<file path="config.mk">
export PLATFORM = ihp-sg13g2
export DESIGN_NAME = sseg_4capture
export DESIGN_NICKNAME = d
export VERILOG_FILES = /design/src/rtl/sseg_cap_pkg.sv /design/src/rtl/sseg_to_hex.sv /design/src/rtl/sseg_4capture.sv
export SDC_FILE = /design/constraint.sdc
export NUM_CORES = 1
export LEC_CHECK = 0
export ABC_CLOCK_PERIOD_IN_PS = 3910
export BUFFER_PORTS_ARGS = -buffer_cell sg13g2_buf_2
export CAP_MARGIN = 5
export CELL_PAD_IN_SITES_DETAIL_PLACEMENT = 2
export CELL_PAD_IN_SITES_GLOBAL_PLACEMENT = 2
export CORE_MARGIN = 24
export CORE_UTILIZATION = 40
export CTS_CLUSTER_DIAMETER = 50
export DETAILED_ROUTE_END_ITERATION = 10
export GPL_TIMING_DRIVEN = 0
export PLACE_DENSITY = 0.89
export SLEW_MARGIN = 20
export SYNTH_ARGS = -nofsm -noshare
export SYNTH_HDL_FRONTEND = slang
export SYNTH_SLANG_ARGS = --single-unit
</file>
<file path="constraint.sdc">
create_clock -name clk -period 3.91 [get_ports clk]
set_input_delay 0.5865 -clock clk [delete_from_list [all_inputs] [get_ports clk]]
set_output_delay 0.5865 -clock clk [all_outputs]
set_load 0.005 [all_outputs]
</file>
<file path="src/rtl/sseg_cap_pkg.sv">
// Shared constants, FSM state type and the active-low hex segment table for the
// seven-segment capture block.
package sseg_cap_pkg;

  localparam int NUM_DIGITS = 4;
  localparam int SEG_W      = 7;

  typedef enum logic [1:0] {
    IDLE   = 2'd0,
    SETTLE = 2'd1,
    HELD   = 2'd2
  } cap_state_e;

  // Bit 0 of each entry is segment a, bit 6 is segment g; a 0 lights the segment.
  localparam logic [0:SEG_W-1] HEX_TAB [16] = '{
    7'b0000001, 7'b1001111, 7'b0010010, 7'b0000110,
    7'b1001100, 7'b0100100, 7'b0100000, 7'b0001111,
    7'b0000000, 7'b0000100, 7'b0001000, 7'b1100000,
    7'b0110001, 7'b1000010, 7'b0110000, 7'b0111000
  };

  // Returns {select_ok, digit_index}; anything but a single low anode is "no digit".
  function automatic logic [2:0] an_decode(input logic [NUM_DIGITS-1:0] an);
    logic [2:0] r;
    case (an)
      4'b1110: r = {1'b1, 2'd0};
      4'b1101: r = {1'b1, 2'd1};
      4'b1011: r = {1'b1, 2'd2};
      4'b0111: r = {1'b1, 2'd3};
      default: r = 3'b000;
    endcase
    return r;
  endfunction

endpackage

</file>
<file path="src/rtl/sseg_to_hex.sv">
// Combinational segment-pattern to hex-nibble decoder; code_ok is low for any
// pattern that is not in the hex table, in which case the nibble reads 0.
module sseg_to_hex
  import sseg_cap_pkg::*;
(
  input  logic [0:SEG_W-1] seg_i,
  output logic             code_ok_o,
  output logic [3:0]       nibble_o
);

  always_comb begin
    code_ok_o = 1'b0;
    nibble_o  = 4'h0;
    for (int i = 0; i < 16; i++) begin
      if (seg_i == HEX_TAB[i]) begin
        code_ok_o = 1'b1;
        nibble_o  = 4'(i);
      end
    end
  end

endmodule

</file>
<file path="src/rtl/sseg_4capture.sv">
// Captures a multiplexed 4-digit seven-segment display and rebuilds its 16-bit value.
// Optional SSEG_CAP_CONFIRM_EN: publish only when two consecutive clean scans agree.
module sseg_4capture
  import sseg_cap_pkg::*;
#(
  parameter int SETTLE_CYCLES = 4,
  parameter int SYNC_STAGES   = 2
) (
  input  logic                  clk,
  input  logic                  rst,
  input  logic [0:SEG_W-1]      SSeg,
  input  logic [NUM_DIGITS-1:0] an,
  output logic [15:0]           num,
  output logic                  num_valid,
  output logic                  seg_err,
  output logic [7:0]            scan_cnt
);

  localparam int CNT_W = (SETTLE_CYCLES > 1) ? $clog2(SETTLE_CYCLES) : 1;

  logic [NUM_DIGITS-1:0] an_sync_q  [SYNC_STAGES];
  logic [0:SEG_W-1]      seg_sync_q [SYNC_STAGES];
  logic [NUM_DIGITS-1:0] an_prev_q;
  logic [0:SEG_W-1]      seg_prev_q;
  logic [NUM_DIGITS-1:0] an_s;
  logic [0:SEG_W-1]      seg_s;
  logic                  changed;
  logic [2:0]            sel;
  logic                  sel_ok;
  logic [1:0]            sel_idx;

  cap_state_e            state_q, state_d;
  logic [CNT_W-1:0]      cnt_q, cnt_d;
  logic                  capture;

  logic [3:0]            digit_q [NUM_DIGITS];
  logic [3:0]            digit_d [NUM_DIGITS];
  logic [NUM_DIGITS-1:0] seen_q, seen_d, seen_cap;
  logic [NUM_DIGITS-1:0] bad_q, bad_d, bad_cap;
  logic                  complete;
  logic                  publish;
  logic [15:0]           assembled;
  logic                  code_ok;
  logic [3:0]            nibble;

  logic [15:0]           num_q;
  logic                  num_valid_q;
  logic                  seg_err_q;
  logic [7:0]            scan_cnt_q;

  // Synchronisers idle at all-ones: blank display, no anode selected.
  always_ff @(posedge clk or posedge rst) begin
    if (rst) begin
      for (int i = 0; i < SYNC_STAGES; i++) begin
        an_sync_q[i]  <= '1;
        seg_sync_q[i] <= '1;
      end
      an_prev_q  <= '1;
      seg_prev_q <= '1;
    end else begin
      an_sync_q[0]  <= an;
      seg_sync_q[0] <= SSeg;
      for (int i = 1; i < SYNC_STAGES; i++) begin
        an_sync_q[i]  <= an_sync_q[i-1];
        seg_sync_q[i] <= seg_sync_q[i-1];
      end
      an_prev_q  <= an_s;
      seg_prev_q <= seg_s;
    end
  end

  assign an_s    = an_sync_q[SYNC_STAGES-1];
  assign seg_s   = seg_sync_q[SYNC_STAGES-1];
  assign changed = (an_s != an_prev_q) || (seg_s != seg_prev_q);
  assign sel     = an_decode(an_s);
  assign sel_ok  = sel[2];
  assign sel_idx = sel[1:0];

  sseg_to_hex u_dec (
    .seg_i     (seg_s),
    .code_ok_o (code_ok),
    .nibble_o  (nibble)
  );

  always_ff @(posedge clk or posedge rst) begin
    if (rst) begin
      state_q <= IDLE;
      cnt_q   <= '0;
    end else begin
      state_q <= state_d;
      cnt_q   <= cnt_d;
    end
  end

  always_comb begin
    state_d = state_q;
    cnt_d   = cnt_q;
    capture = 1'b0;
    case (state_q)
      IDLE: begin
        cnt_d = '0;
        if (sel_ok) state_d = SETTLE;
      end
      SETTLE: begin
        if (!sel_ok) begin
          state_d = IDLE;
          cnt_d   = '0;
        end else if (changed) begin
          cnt_d = '0;
        end else if (cnt_q == CNT_W'(SETTLE_CYCLES - 1)) begin
          capture = 1'b1;
          state_d = HELD;
          cnt_d   = '0;
        end else begin
          cnt_d = cnt_q + CNT_W'(1);
        end
      end
      HELD: begin
        cnt_d = '0;
        if (!sel_ok)      state_d = IDLE;
        else if (changed) state_d = SETTLE;
      end
      default: begin
        state_d = IDLE;
        cnt_d   = '0;
      end
    endcase
  end

  // seen/bad as they stand including this cycle's capture; a full set closes the scan.
  always_comb begin
    digit_d  = digit_q;
    seen_cap = seen_q;
    bad_cap  = bad_q;
    if (capture) begin
      digit_d[sel_idx]  = nibble;
      seen_cap[sel_idx] = 1'b1;
      bad_cap[sel_idx]  = ~code_ok;
    end
    complete  = capture && (&seen_cap);
    assembled = {digit_d[3], digit_d[2], digit_d[1], digit_d[0]};
    seen_d    = complete ? '0 : seen_cap;
    bad_d     = complete ? '0 : bad_cap;
  end

`ifdef SSEG_CAP_CONFIRM_EN
  logic [15:0] cand_q;
  logic        cand_vld_q;

  assign publish = complete && !(|bad_cap) && cand_vld_q && (cand_q == assembled);

  always_ff @(posedge clk or posedge rst) begin
    if (rst) begin
      cand_q     <= '0;
      cand_vld_q <= 1'b0;
    end else if (complete) begin
      cand_q     <= assembled;
      cand_vld_q <= !(|bad_cap);
    end
  end
`else
  assign publish = complete;
`endif

  always_ff @(posedge clk or posedge rst) begin
    if (rst) begin
      for (int i = 0; i < NUM_DIGITS; i++) digit_q[i] <= '0;
      seen_q      <= '0;
      bad_q       <= '0;
      num_q       <= '0;
      num_valid_q <= 1'b0;
      seg_err_q   <= 1'b0;
      scan_cnt_q  <= '0;
    end else begin
      digit_q     <= digit_d;
      seen_q      <= seen_d;
      bad_q       <= bad_d;
      num_valid_q <= publish;
      seg_err_q   <= complete && (|bad_cap);
      if (publish) begin
        num_q      <= assembled;
        scan_cnt_q <= scan_cnt_q + 8'd1;
      end
    end
  end

  assign num       = num_q;
  assign num_valid = num_valid_q;
  assign seg_err   = seg_err_q;
  assign scan_cnt  = scan_cnt_q;

endmodule
</file>
=== Word-level counts from Yosys, hierarchy flattened ===
Index checks and enable logic that the tools add are counted.

* Register bits after elaboration: 87
* Input port bits: 13
* Output and inout port bits: 26
* Word-level logic and storage cells: 123

* $add $sub $neg: 2
* Order comparisons: 4
* Equal/unequal tests: 28
* Mux-type cells: 58
* Bitwise gates (word level): 3
* Reduce and logical (&&, ||, !) cells: 10

{| class="wikitable"
|+ Operators with widths
! cell !! number
|-
| $mux 4 || 13
|-
| $eq 7x6->1 const B || 5
|-
| $eq 7x7->1 const B || 4
|-
| $mux 2 || 12
|-
| $mux 1 || 22
|-
| $bwmux 16 || 1
|-
| $mux 16 || 1
|-
| $eq 7x3->1 const B || 2
|-
| $eq 7x4->1 const B || 2
|-
| $eq 4x4->1 const B || 3
|-
| $mux 3 || 4
|-
| $pmux 3 s4 || 1
|-
| $ne 3x3->1 const B || 3
|-
| $add 8x1->8 const B || 1
|-
| $demux 4 s2 || 1
|-
| $reduce_and 4->1 || 2
|-
| $eq 7x1->1 const B || 1
|-
| $eq 7x5->1 const B || 1
|-
| $logic_not 7->1 || 1
|-
| $ne 7x7->1 || 1
|-
| $pmux 2 s3 || 1
|-
| $bwmux 4 || 1
|-
| $eq 2x2->1 const B || 2
|-
| $eq 4x3->1 const B || 1
|-
| 16 further kinds || 19
|}

=== Depth between registers and ports, before layout ===
* Word-level depth: 22
* Mapped depth: 9
* Gate-level depth less buffers: 7

=== Modules after synthesis ===
From an unflattened synthesis, not the netlist that was laid out.

* Cell total of the unflattened synthesis: 341
* Area, all modules: 7210.1 µm²

{| class="wikitable"
|+ By module, submodules not included
! module !! times used !! cells an instance !! area an instance (µm²) !! seq. area each (µm²)
|-
| sseg_4capture || 1 || 273 || 6355.6 || 4262.0
|-
| sseg_to_hex || 1 || 68 || 854.5 || 0.0
|}

=== Worst setup path before layout ===
OpenSTA, ideal clock, no wires.

* Kind: register -> register
* Start: reg an_sync_q, in the netlist an_s[2]
* End: reg num_q[6] (netlist: num[6])
* Library setup time: 0.122 ns
* Arrival time: 1.397 ns
* Data required time: 3.788 ns
* Slack: 2.392 ns
* Cell stages (with the launch flop): 9
* Path buffers: 1
* Period minus slack after synthesis: 1.518 ns
* Cell sequence: dfrbpq_1 > xnor2_1 > nand4_1 > nor3_2 > nand3_1 > or3_1 > inv_4 > buf_16 > mux2_1

* Word-level cells in the longest chain between the ends: 10
* Elaborated cells on any way between the ends: 27
* Classes of those cells: order compare: 4; eq/ne: 5; mux: 11; bitwise: 2; reduce/logical: 5

{| class="wikitable"
|+ Ends and longest elaborated chain
! what !! RTL line !! source
|-
| start, declared || sseg_4capture.sv:21 || <nowiki>logic [NUM_DIGITS-1:0] an_sync_q [SYNC_STAGES];</nowiki>
|-
| start signal, assigned by index || sseg_4capture.sv:64 || <nowiki>an_sync_q[i] <= an_sync_q[i-1];</nowiki>
|-
| $eq 4x3->1 or $eq 4x4->1 (tied branches) || sseg_cap_pkg.sv:25 || <nowiki>case (an)</nowiki>
|-
| $pmux 3 s4 || sseg_cap_pkg.sv:25 ||
|-
| $lt 2x3->1 (implied by the code) or $ge 2x1->1 (tied branches) || sseg_4capture.sv:137 || <nowiki>seen_cap[sel_idx] = 1'b1;</nowiki>
|-
| $logic_and 1x1->1 (implied by the code) || sseg_4capture.sv:137 ||
|-
| $mux 1 (implied by the code) || sseg_4capture.sv:137 ||
|-
| $demux 1 s2 || sseg_4capture.sv:137 ||
|-
| $or 4x4->4 (no source line) || n/a ||
|-
| $mux 4 || sseg_4capture.sv:135 || <nowiki>if (capture) begin</nowiki>
|-
| $reduce_and 4->1 || sseg_4capture.sv:140 || <nowiki>complete = capture && (&seen_cap);</nowiki>
|-
| $logic_and 1x1->1 (*) || sseg_4capture.sv:140 ||
|-
| named net complete || sseg_4capture.sv:40 || <nowiki>logic complete;</nowiki>
|-
| end signal, assigned || sseg_4capture.sv:181 || <nowiki>num_q <= assembled;</nowiki>
|-
| end, declared || sseg_4capture.sv:46 || <nowiki>logic [15:0] num_q;</nowiki>
|}

The timed path passes the listed nets; every way through them passes the cells marked *.
A chain may end at the register's enable or synchronous reset.

=== Worst setup path after layout ===
* Start: reg seg_sync_q, in the netlist seg_s[6]
* End: reg num_q[8] (netlist: num[8])

* Elaborated cells on any way between the ends: 40
* Classes of those cells: eq/ne: 15; mux: 21; reduce/logical: 4

{| class="wikitable"
|+ RTL lines
! what !! RTL line !! source
|-
| start, declared || sseg_4capture.sv:22 || <nowiki>logic [0:SEG_W-1] seg_sync_q [SYNC_STAGES];</nowiki>
|-
| start signal, assigned by index || sseg_4capture.sv:65 || <nowiki>seg_sync_q[i] <= seg_sync_q[i-1];</nowiki>
|-
| $ne 7x7->1 (*) || sseg_4capture.sv:74 || <nowiki>assign changed = (an_s != an_prev_q) || (seg_s != seg_prev_q);</nowiki>
|-
| $logic_or 1x1->1 (*) || sseg_4capture.sv:74 ||
|-
| $mux 1 (*) || sseg_4capture.sv:108 || <nowiki>end else if (changed) begin</nowiki>
|-
| $mux 1 (*) || sseg_4capture.sv:105 || <nowiki>if (!sel_ok) begin</nowiki>
|-
| $mux 1 (*) || sseg_4capture.sv:99 || <nowiki>case (state_q)</nowiki>
|-
| $mux 4 || sseg_4capture.sv:135 ||
|-
| $reduce_and 4->1 || sseg_4capture.sv:140 ||
|-
| $logic_and 1x1->1 (*) || sseg_4capture.sv:140 ||
|-
| named net complete || sseg_4capture.sv:40 ||
|}

Marks and branches as above.

==> results.md <==
| Step | Metric | Value |
| --- | --- | --- |
| run status | Status | finished with violations |
| worst setup path | Worst Setup EP | num[8] |
| timing | Worst-case hold slack | 194 ps |
| power | Internal power consumption | 0.00155 W |
| clocking | Clk pin slew, worst setup/hold paths | 40 ps |
| logic synthesis | Synth Net Count | 334 |
| timing | Minimum clock period | 2300 ps |
| drt | Post-detailed-route count of antenna-violating nets | 0 |
| timing | Max-slew violation total from the final report | 0 |
| power | Max rail drop VDD | 2.83 mV |
| worst setup path | Arrival time of data at the critical path endpoint | 2520 ps |
| finish | Final core occ | 46.8% |
| logic synthesis | Number of warnings issued by yosys | 1 |
| timing | Ratio of final minimum period to clock period | 58.9% |
| drt | Final wirelength | 12700 µm |
| finish | Final cell area excluding filler cells | 7880 µm² |
| placement | IO buf count | 38 |
| worst setup path | Crit-path max FO | 8 |
| finish | Fraction of layout instances using a drive strength above 1 | 17.0% |
| worst setup path | Launching element of the worst setup path | seg_s[6] |
| run | Number of max-cap violations | 0 |
| logic synthesis | Count of cell types in the netlist | 35 |
| clocking | Hold-fix buffers, CTS | 0 |
| floorplanning | Die area | 32100 µm² |
| drt | Detail-routed via count per cell | 6.32 |
| timing | Least-Margin Pin Slew | 434 ps |
| finish | Synth-to-layout area growth | 14.2% |
| drt | First-pass iteration count of the detailed router | 4 |
| worst setup path | Data required time at the worst endpoint | 4130 ps |
| drt | Post-route DRC | 0 |
| worst setup path | CP Cell Sequence | buf_8 > buf_1 > xnor2_1 > nand4_1 > nor3_2 > nand3_1 > or3_1 > inv_4 > buf_16 > buf_1 > mux2_1 |
| clocking | Clk buf depth | 2 |
| global routing | Pin count of the biggest net entering global routing | 17 |
| finish | Fill cell total of the finished layout | 1022 |
| logic synthesis | Post-Syn Instances | 321 |
| floorplanning | Initial cell density of the core | 40.9% |
| logic synthesis | Average cell area after synthesis | 21.5 µm² |
| worst setup path | Endpoint class of the critical path | flip-flop |
| worst setup path | Worst R2R End | num[8] |
| worst setup path | Biggest cell delay along the critical path | 320 ps |
| floorplanning | Std-Cell Rows | 34 |
| power | Relative contribution of the clock network to total power | 30.0% |
| worst setup path | Worst reg2reg setup slack | 1610 ps |
| clocking | Clock Latency Late Sink | 330 ps |
| power | Leakage power total | 602 nW |
| worst setup path | Setup crit start kind | flip-flop |
| worst setup path | Cell type of the slowest stage on the worst timing path | sg13g2_nand4_1 |
| clocking | Number of clock sinks | 87 |
| global routing | Final global-route overflow total | 0 |
| finish | Diodes inserted | 0 |
| clocking | CTS root buf | sg13g2_buf_4 |
| global routing | First-pass GRT wire length | 20600 µm |
| timing | Setup violations, final | 0 |
| floorplanning | Total number of tap cells | 0 |
| worst setup path | Cell type with the highest occurrence count on the critical path | sg13g2_buf_1 |
| drt | DRT iter0 DRCs | 118 |
| timing | Max-fanout violation count | 1 |
| power | Switching Share | 15.2% |
| timing | Slew HR | 82.7% |
| floorplanning | Die Wd | 179 µm |
| placement | Detailed Place HPWL | 9490 µm |
| drt | Routed len/inst | 30.9 µm |
| clocking | Clock tree from TritonCTS | built |
| floorplanning | Number of I/O pins | 39 |
| global routing | Total routing resource utilization after global routing | 5.74% |
| placement | Post-placement cell area | 7440 µm² |
| placement | Routability Congestion | 0.472 |
| power | Power Total | 0.00182 W |
| timing | Count of endpoints failing hold in the final timing report | 0 |
| floorplanning | Die outline height | 179 µm |
| global routing | Initial antenna violation count | 0 |
| clocking | Postcts setup bufs | 0 |
| logic synthesis | Netlist area before placement | 6890 µm² |
| finish | Net total in the final layout | 418 |
| timing | Fin Clk Skew | 6.68 ps |
| clocking | Post-cts resize count | 0 |
| timing | Highest Clock Rate | 434 MHz |
| timing | Total Neg Setup Slack | 0 ps |
| worst setup path | Register-to-Register Path Depth | 11 |
| floorplanning | Floorplan core area | 16800 µm² |
| timing | RSZ-0062 raised after global routing | false |
| drt | Vias after detailed routing | 2605 |
| power | Switching component of the power | 0.000277 W |
| power | Portion of total power attributed to combinational logic | 3.4% |
| worst hold path | Class of the most critical hold timing path | reg2reg |
| power | Cell area power density | 231 nW/µm² |
| run status | Failing checks | fanout limit |
| power | Sequential cell fraction of total power | 66.7% |
| worst setup path | Family with the most delay on the worst path | simple AND/OR/NAND/NOR gates |
| worst setup path | Crit path depth | 11 |
| worst setup path | Critical path class | reg2reg |
| clocking | Maximum level of the CTS H-tree | 4 |
| clocking | Number of buffers created by CTS | 17 |
| worst setup path | Beginning of the worst register-to-register path | seg_s[6] |
| worst setup path | Critical path buffer and inverter count | 5 |
| logic synthesis | Post-synthesis sequential element count | 87 |
| logic synthesis | Sequential share of the synthesized area | 61.8% |
| global routing | Via count of the first global-routing pass | 2959 |
-- sequential cells by signal, summed over array words and instances (netlist names), 7 cells and up --
signal,flops
digit_q,16
num,16
scan_cnt,8
seg_prev_q,7
seg_s,7
seg_sync_q,7
-- stage by stage --
| stage | worst slack (ps) | cells |
|---|---|---|
| 2_1_floorplan | 1610 | 321 |
| 3_3_place_gp | 1060 | 359 |
| 3_5_place_dp | 1640 | 386 |
| 4_1_cts | 1580 | 412 |
| 5_1_grt | 1320 | 412 |
| 6_report | 1610 | 412 |
-- logic make-up after synthesis --
| kind of cell | synth area share (%) |
|---|---|
| XOR/XNOR | 4.63 |
| flip-flops | 61.8 |
| AND/OR/NAND/NOR | 14.6 |
| buffers and inverters | 5.26 |
| multiplexers | 8.95 |
| AO/OA/AOI/OAI | 4.79 |
-- cell usage after synthesis, drive strengths merged --
library cell / instances / area, µm²
nor2: 14 / 102
a21o: 5 / 63.5
inv: 27 / 152
o21ai: 8 / 72.6
or2: 1 / 9.07
nor2b: 9 / 81.6
and4: 1 / 14.5
or4: 1 / 14.5
nand4: 7 / 76.2
and3: 3 / 38.1
a21oi: 14 / 132
nor4: 15 / 174
buf: 15 / 210
nand2: 14 / 102
mux2: 34 / 617
a22oi: 3 / 32.5
nand3: 15 / 136
a221oi: 2 / 29.0
and2: 6 / 54.4
dfrbpq: 87 / 4260
nand3b: 3 / 38.1
xor2: 8 / 116
nor3: 9 / 96.2
xnor2: 14 / 203
or3: 3 / 39.9
nand2b: 3 / 27.2
-- how the worst min path moves through the flow --
stage | from | cells past startpoint | end | slack [ps]
after global routing | an_sync_q[6] | 0 | an_s[2] | 200
after detailed placement | an_sync_q[5] | 0 | an_s[1] | 190
after global placement | seg_sync_q[11] | 0 | seg_s[2] | 180
after CTS | seg_sync_q[10] | 0 | seg_s[3] | 200
final | an_sync_q[5] | 0 | an_s[1] | 190
after floorplan | an_sync_q[4] | 0 | an_s[0] | 180
-- final cells by class --
| class | instances | area [µm²] | area share, % |
|---|---|---|---|
| buffer | 15 | 210 | 2.67 |
| clock buffer | 17 | 392 | 4.98 |
| clock inverter | 9 | 49.0 | 0.622 |
| inverter | 27 | 152 | 1.94 |
| multi-input combinational | 192 | 2270 | 28.8 |
| sequential | 87 | 4260 | 54.1 |
| timing repair buffer | 65 | 541 | 6.86 |
-- power by group through the flow --
stage	clock network, W	logic [W]	registers (W)
floorplan	0	0.0000393	0.00123
detailed placement	0	0.0000604	0.00123
CTS	0.000558	0.0000616	0.00122
global placement	0	0.0000522	0.00123
finish	0.000546	0.0000612	0.00122
global route	0.000595	0.0000684	0.00122
-- worst reg2reg max path, stage by stage, from the launching register on --
cell             delay [ps]
sg13g2_dfrbpq_1         200
sg13g2_buf_8             80
sg13g2_buf_1            170
sg13g2_xnor2_1          140
sg13g2_nand4_1          320
sg13g2_nor3_2           260
sg13g2_nand3_1          220
sg13g2_or3_1            250
sg13g2_inv_4             80
sg13g2_buf_16            80
sg13g2_buf_1            180
sg13g2_mux2_1           210
-- layer usage --
| layer | up-vias | track usage, % | wire, µm |
|---|---|---|---|
| Metal4 | 0 | 0 | 293 |
| Metal1 | 1350 | - | - |
| Metal5 | - | 0 | 0 |
| Metal3 | 34 | 8.37 | 5270 |
| Metal2 | 1221 | 15.4 | 7180 |
-- layout by cell type, fill, tap and decap left out, types with 2 or more instances in the layout --
cell	instances
sg13g2_a221oi_1	2
sg13g2_and2_1	6
sg13g2_nand3_1	15
sg13g2_xnor2_1	14
sg13g2_nor4_1	14
sg13g2_buf_2	42
sg13g2_nand3b_1	3
sg13g2_or3_1	2
sg13g2_nand2b_1	3
sg13g2_nor2_1	14
sg13g2_buf_1	33
sg13g2_nand4_1	7
sg13g2_nor3_2	2
sg13g2_nand2_1	14
sg13g2_mux2_1	34
sg13g2_nor3_1	7
sg13g2_inv_1	35
sg13g2_nor2b_1	9
sg13g2_xor2_1	8
sg13g2_buf_4	2
sg13g2_and3_1	3
sg13g2_buf_8	19
sg13g2_a22oi_1	3
sg13g2_o21ai_1	8
sg13g2_dfrbpq_1	87
sg13g2_a21o_1	5
sg13g2_a21oi_1	13
(Power assumes the default switching activity.)
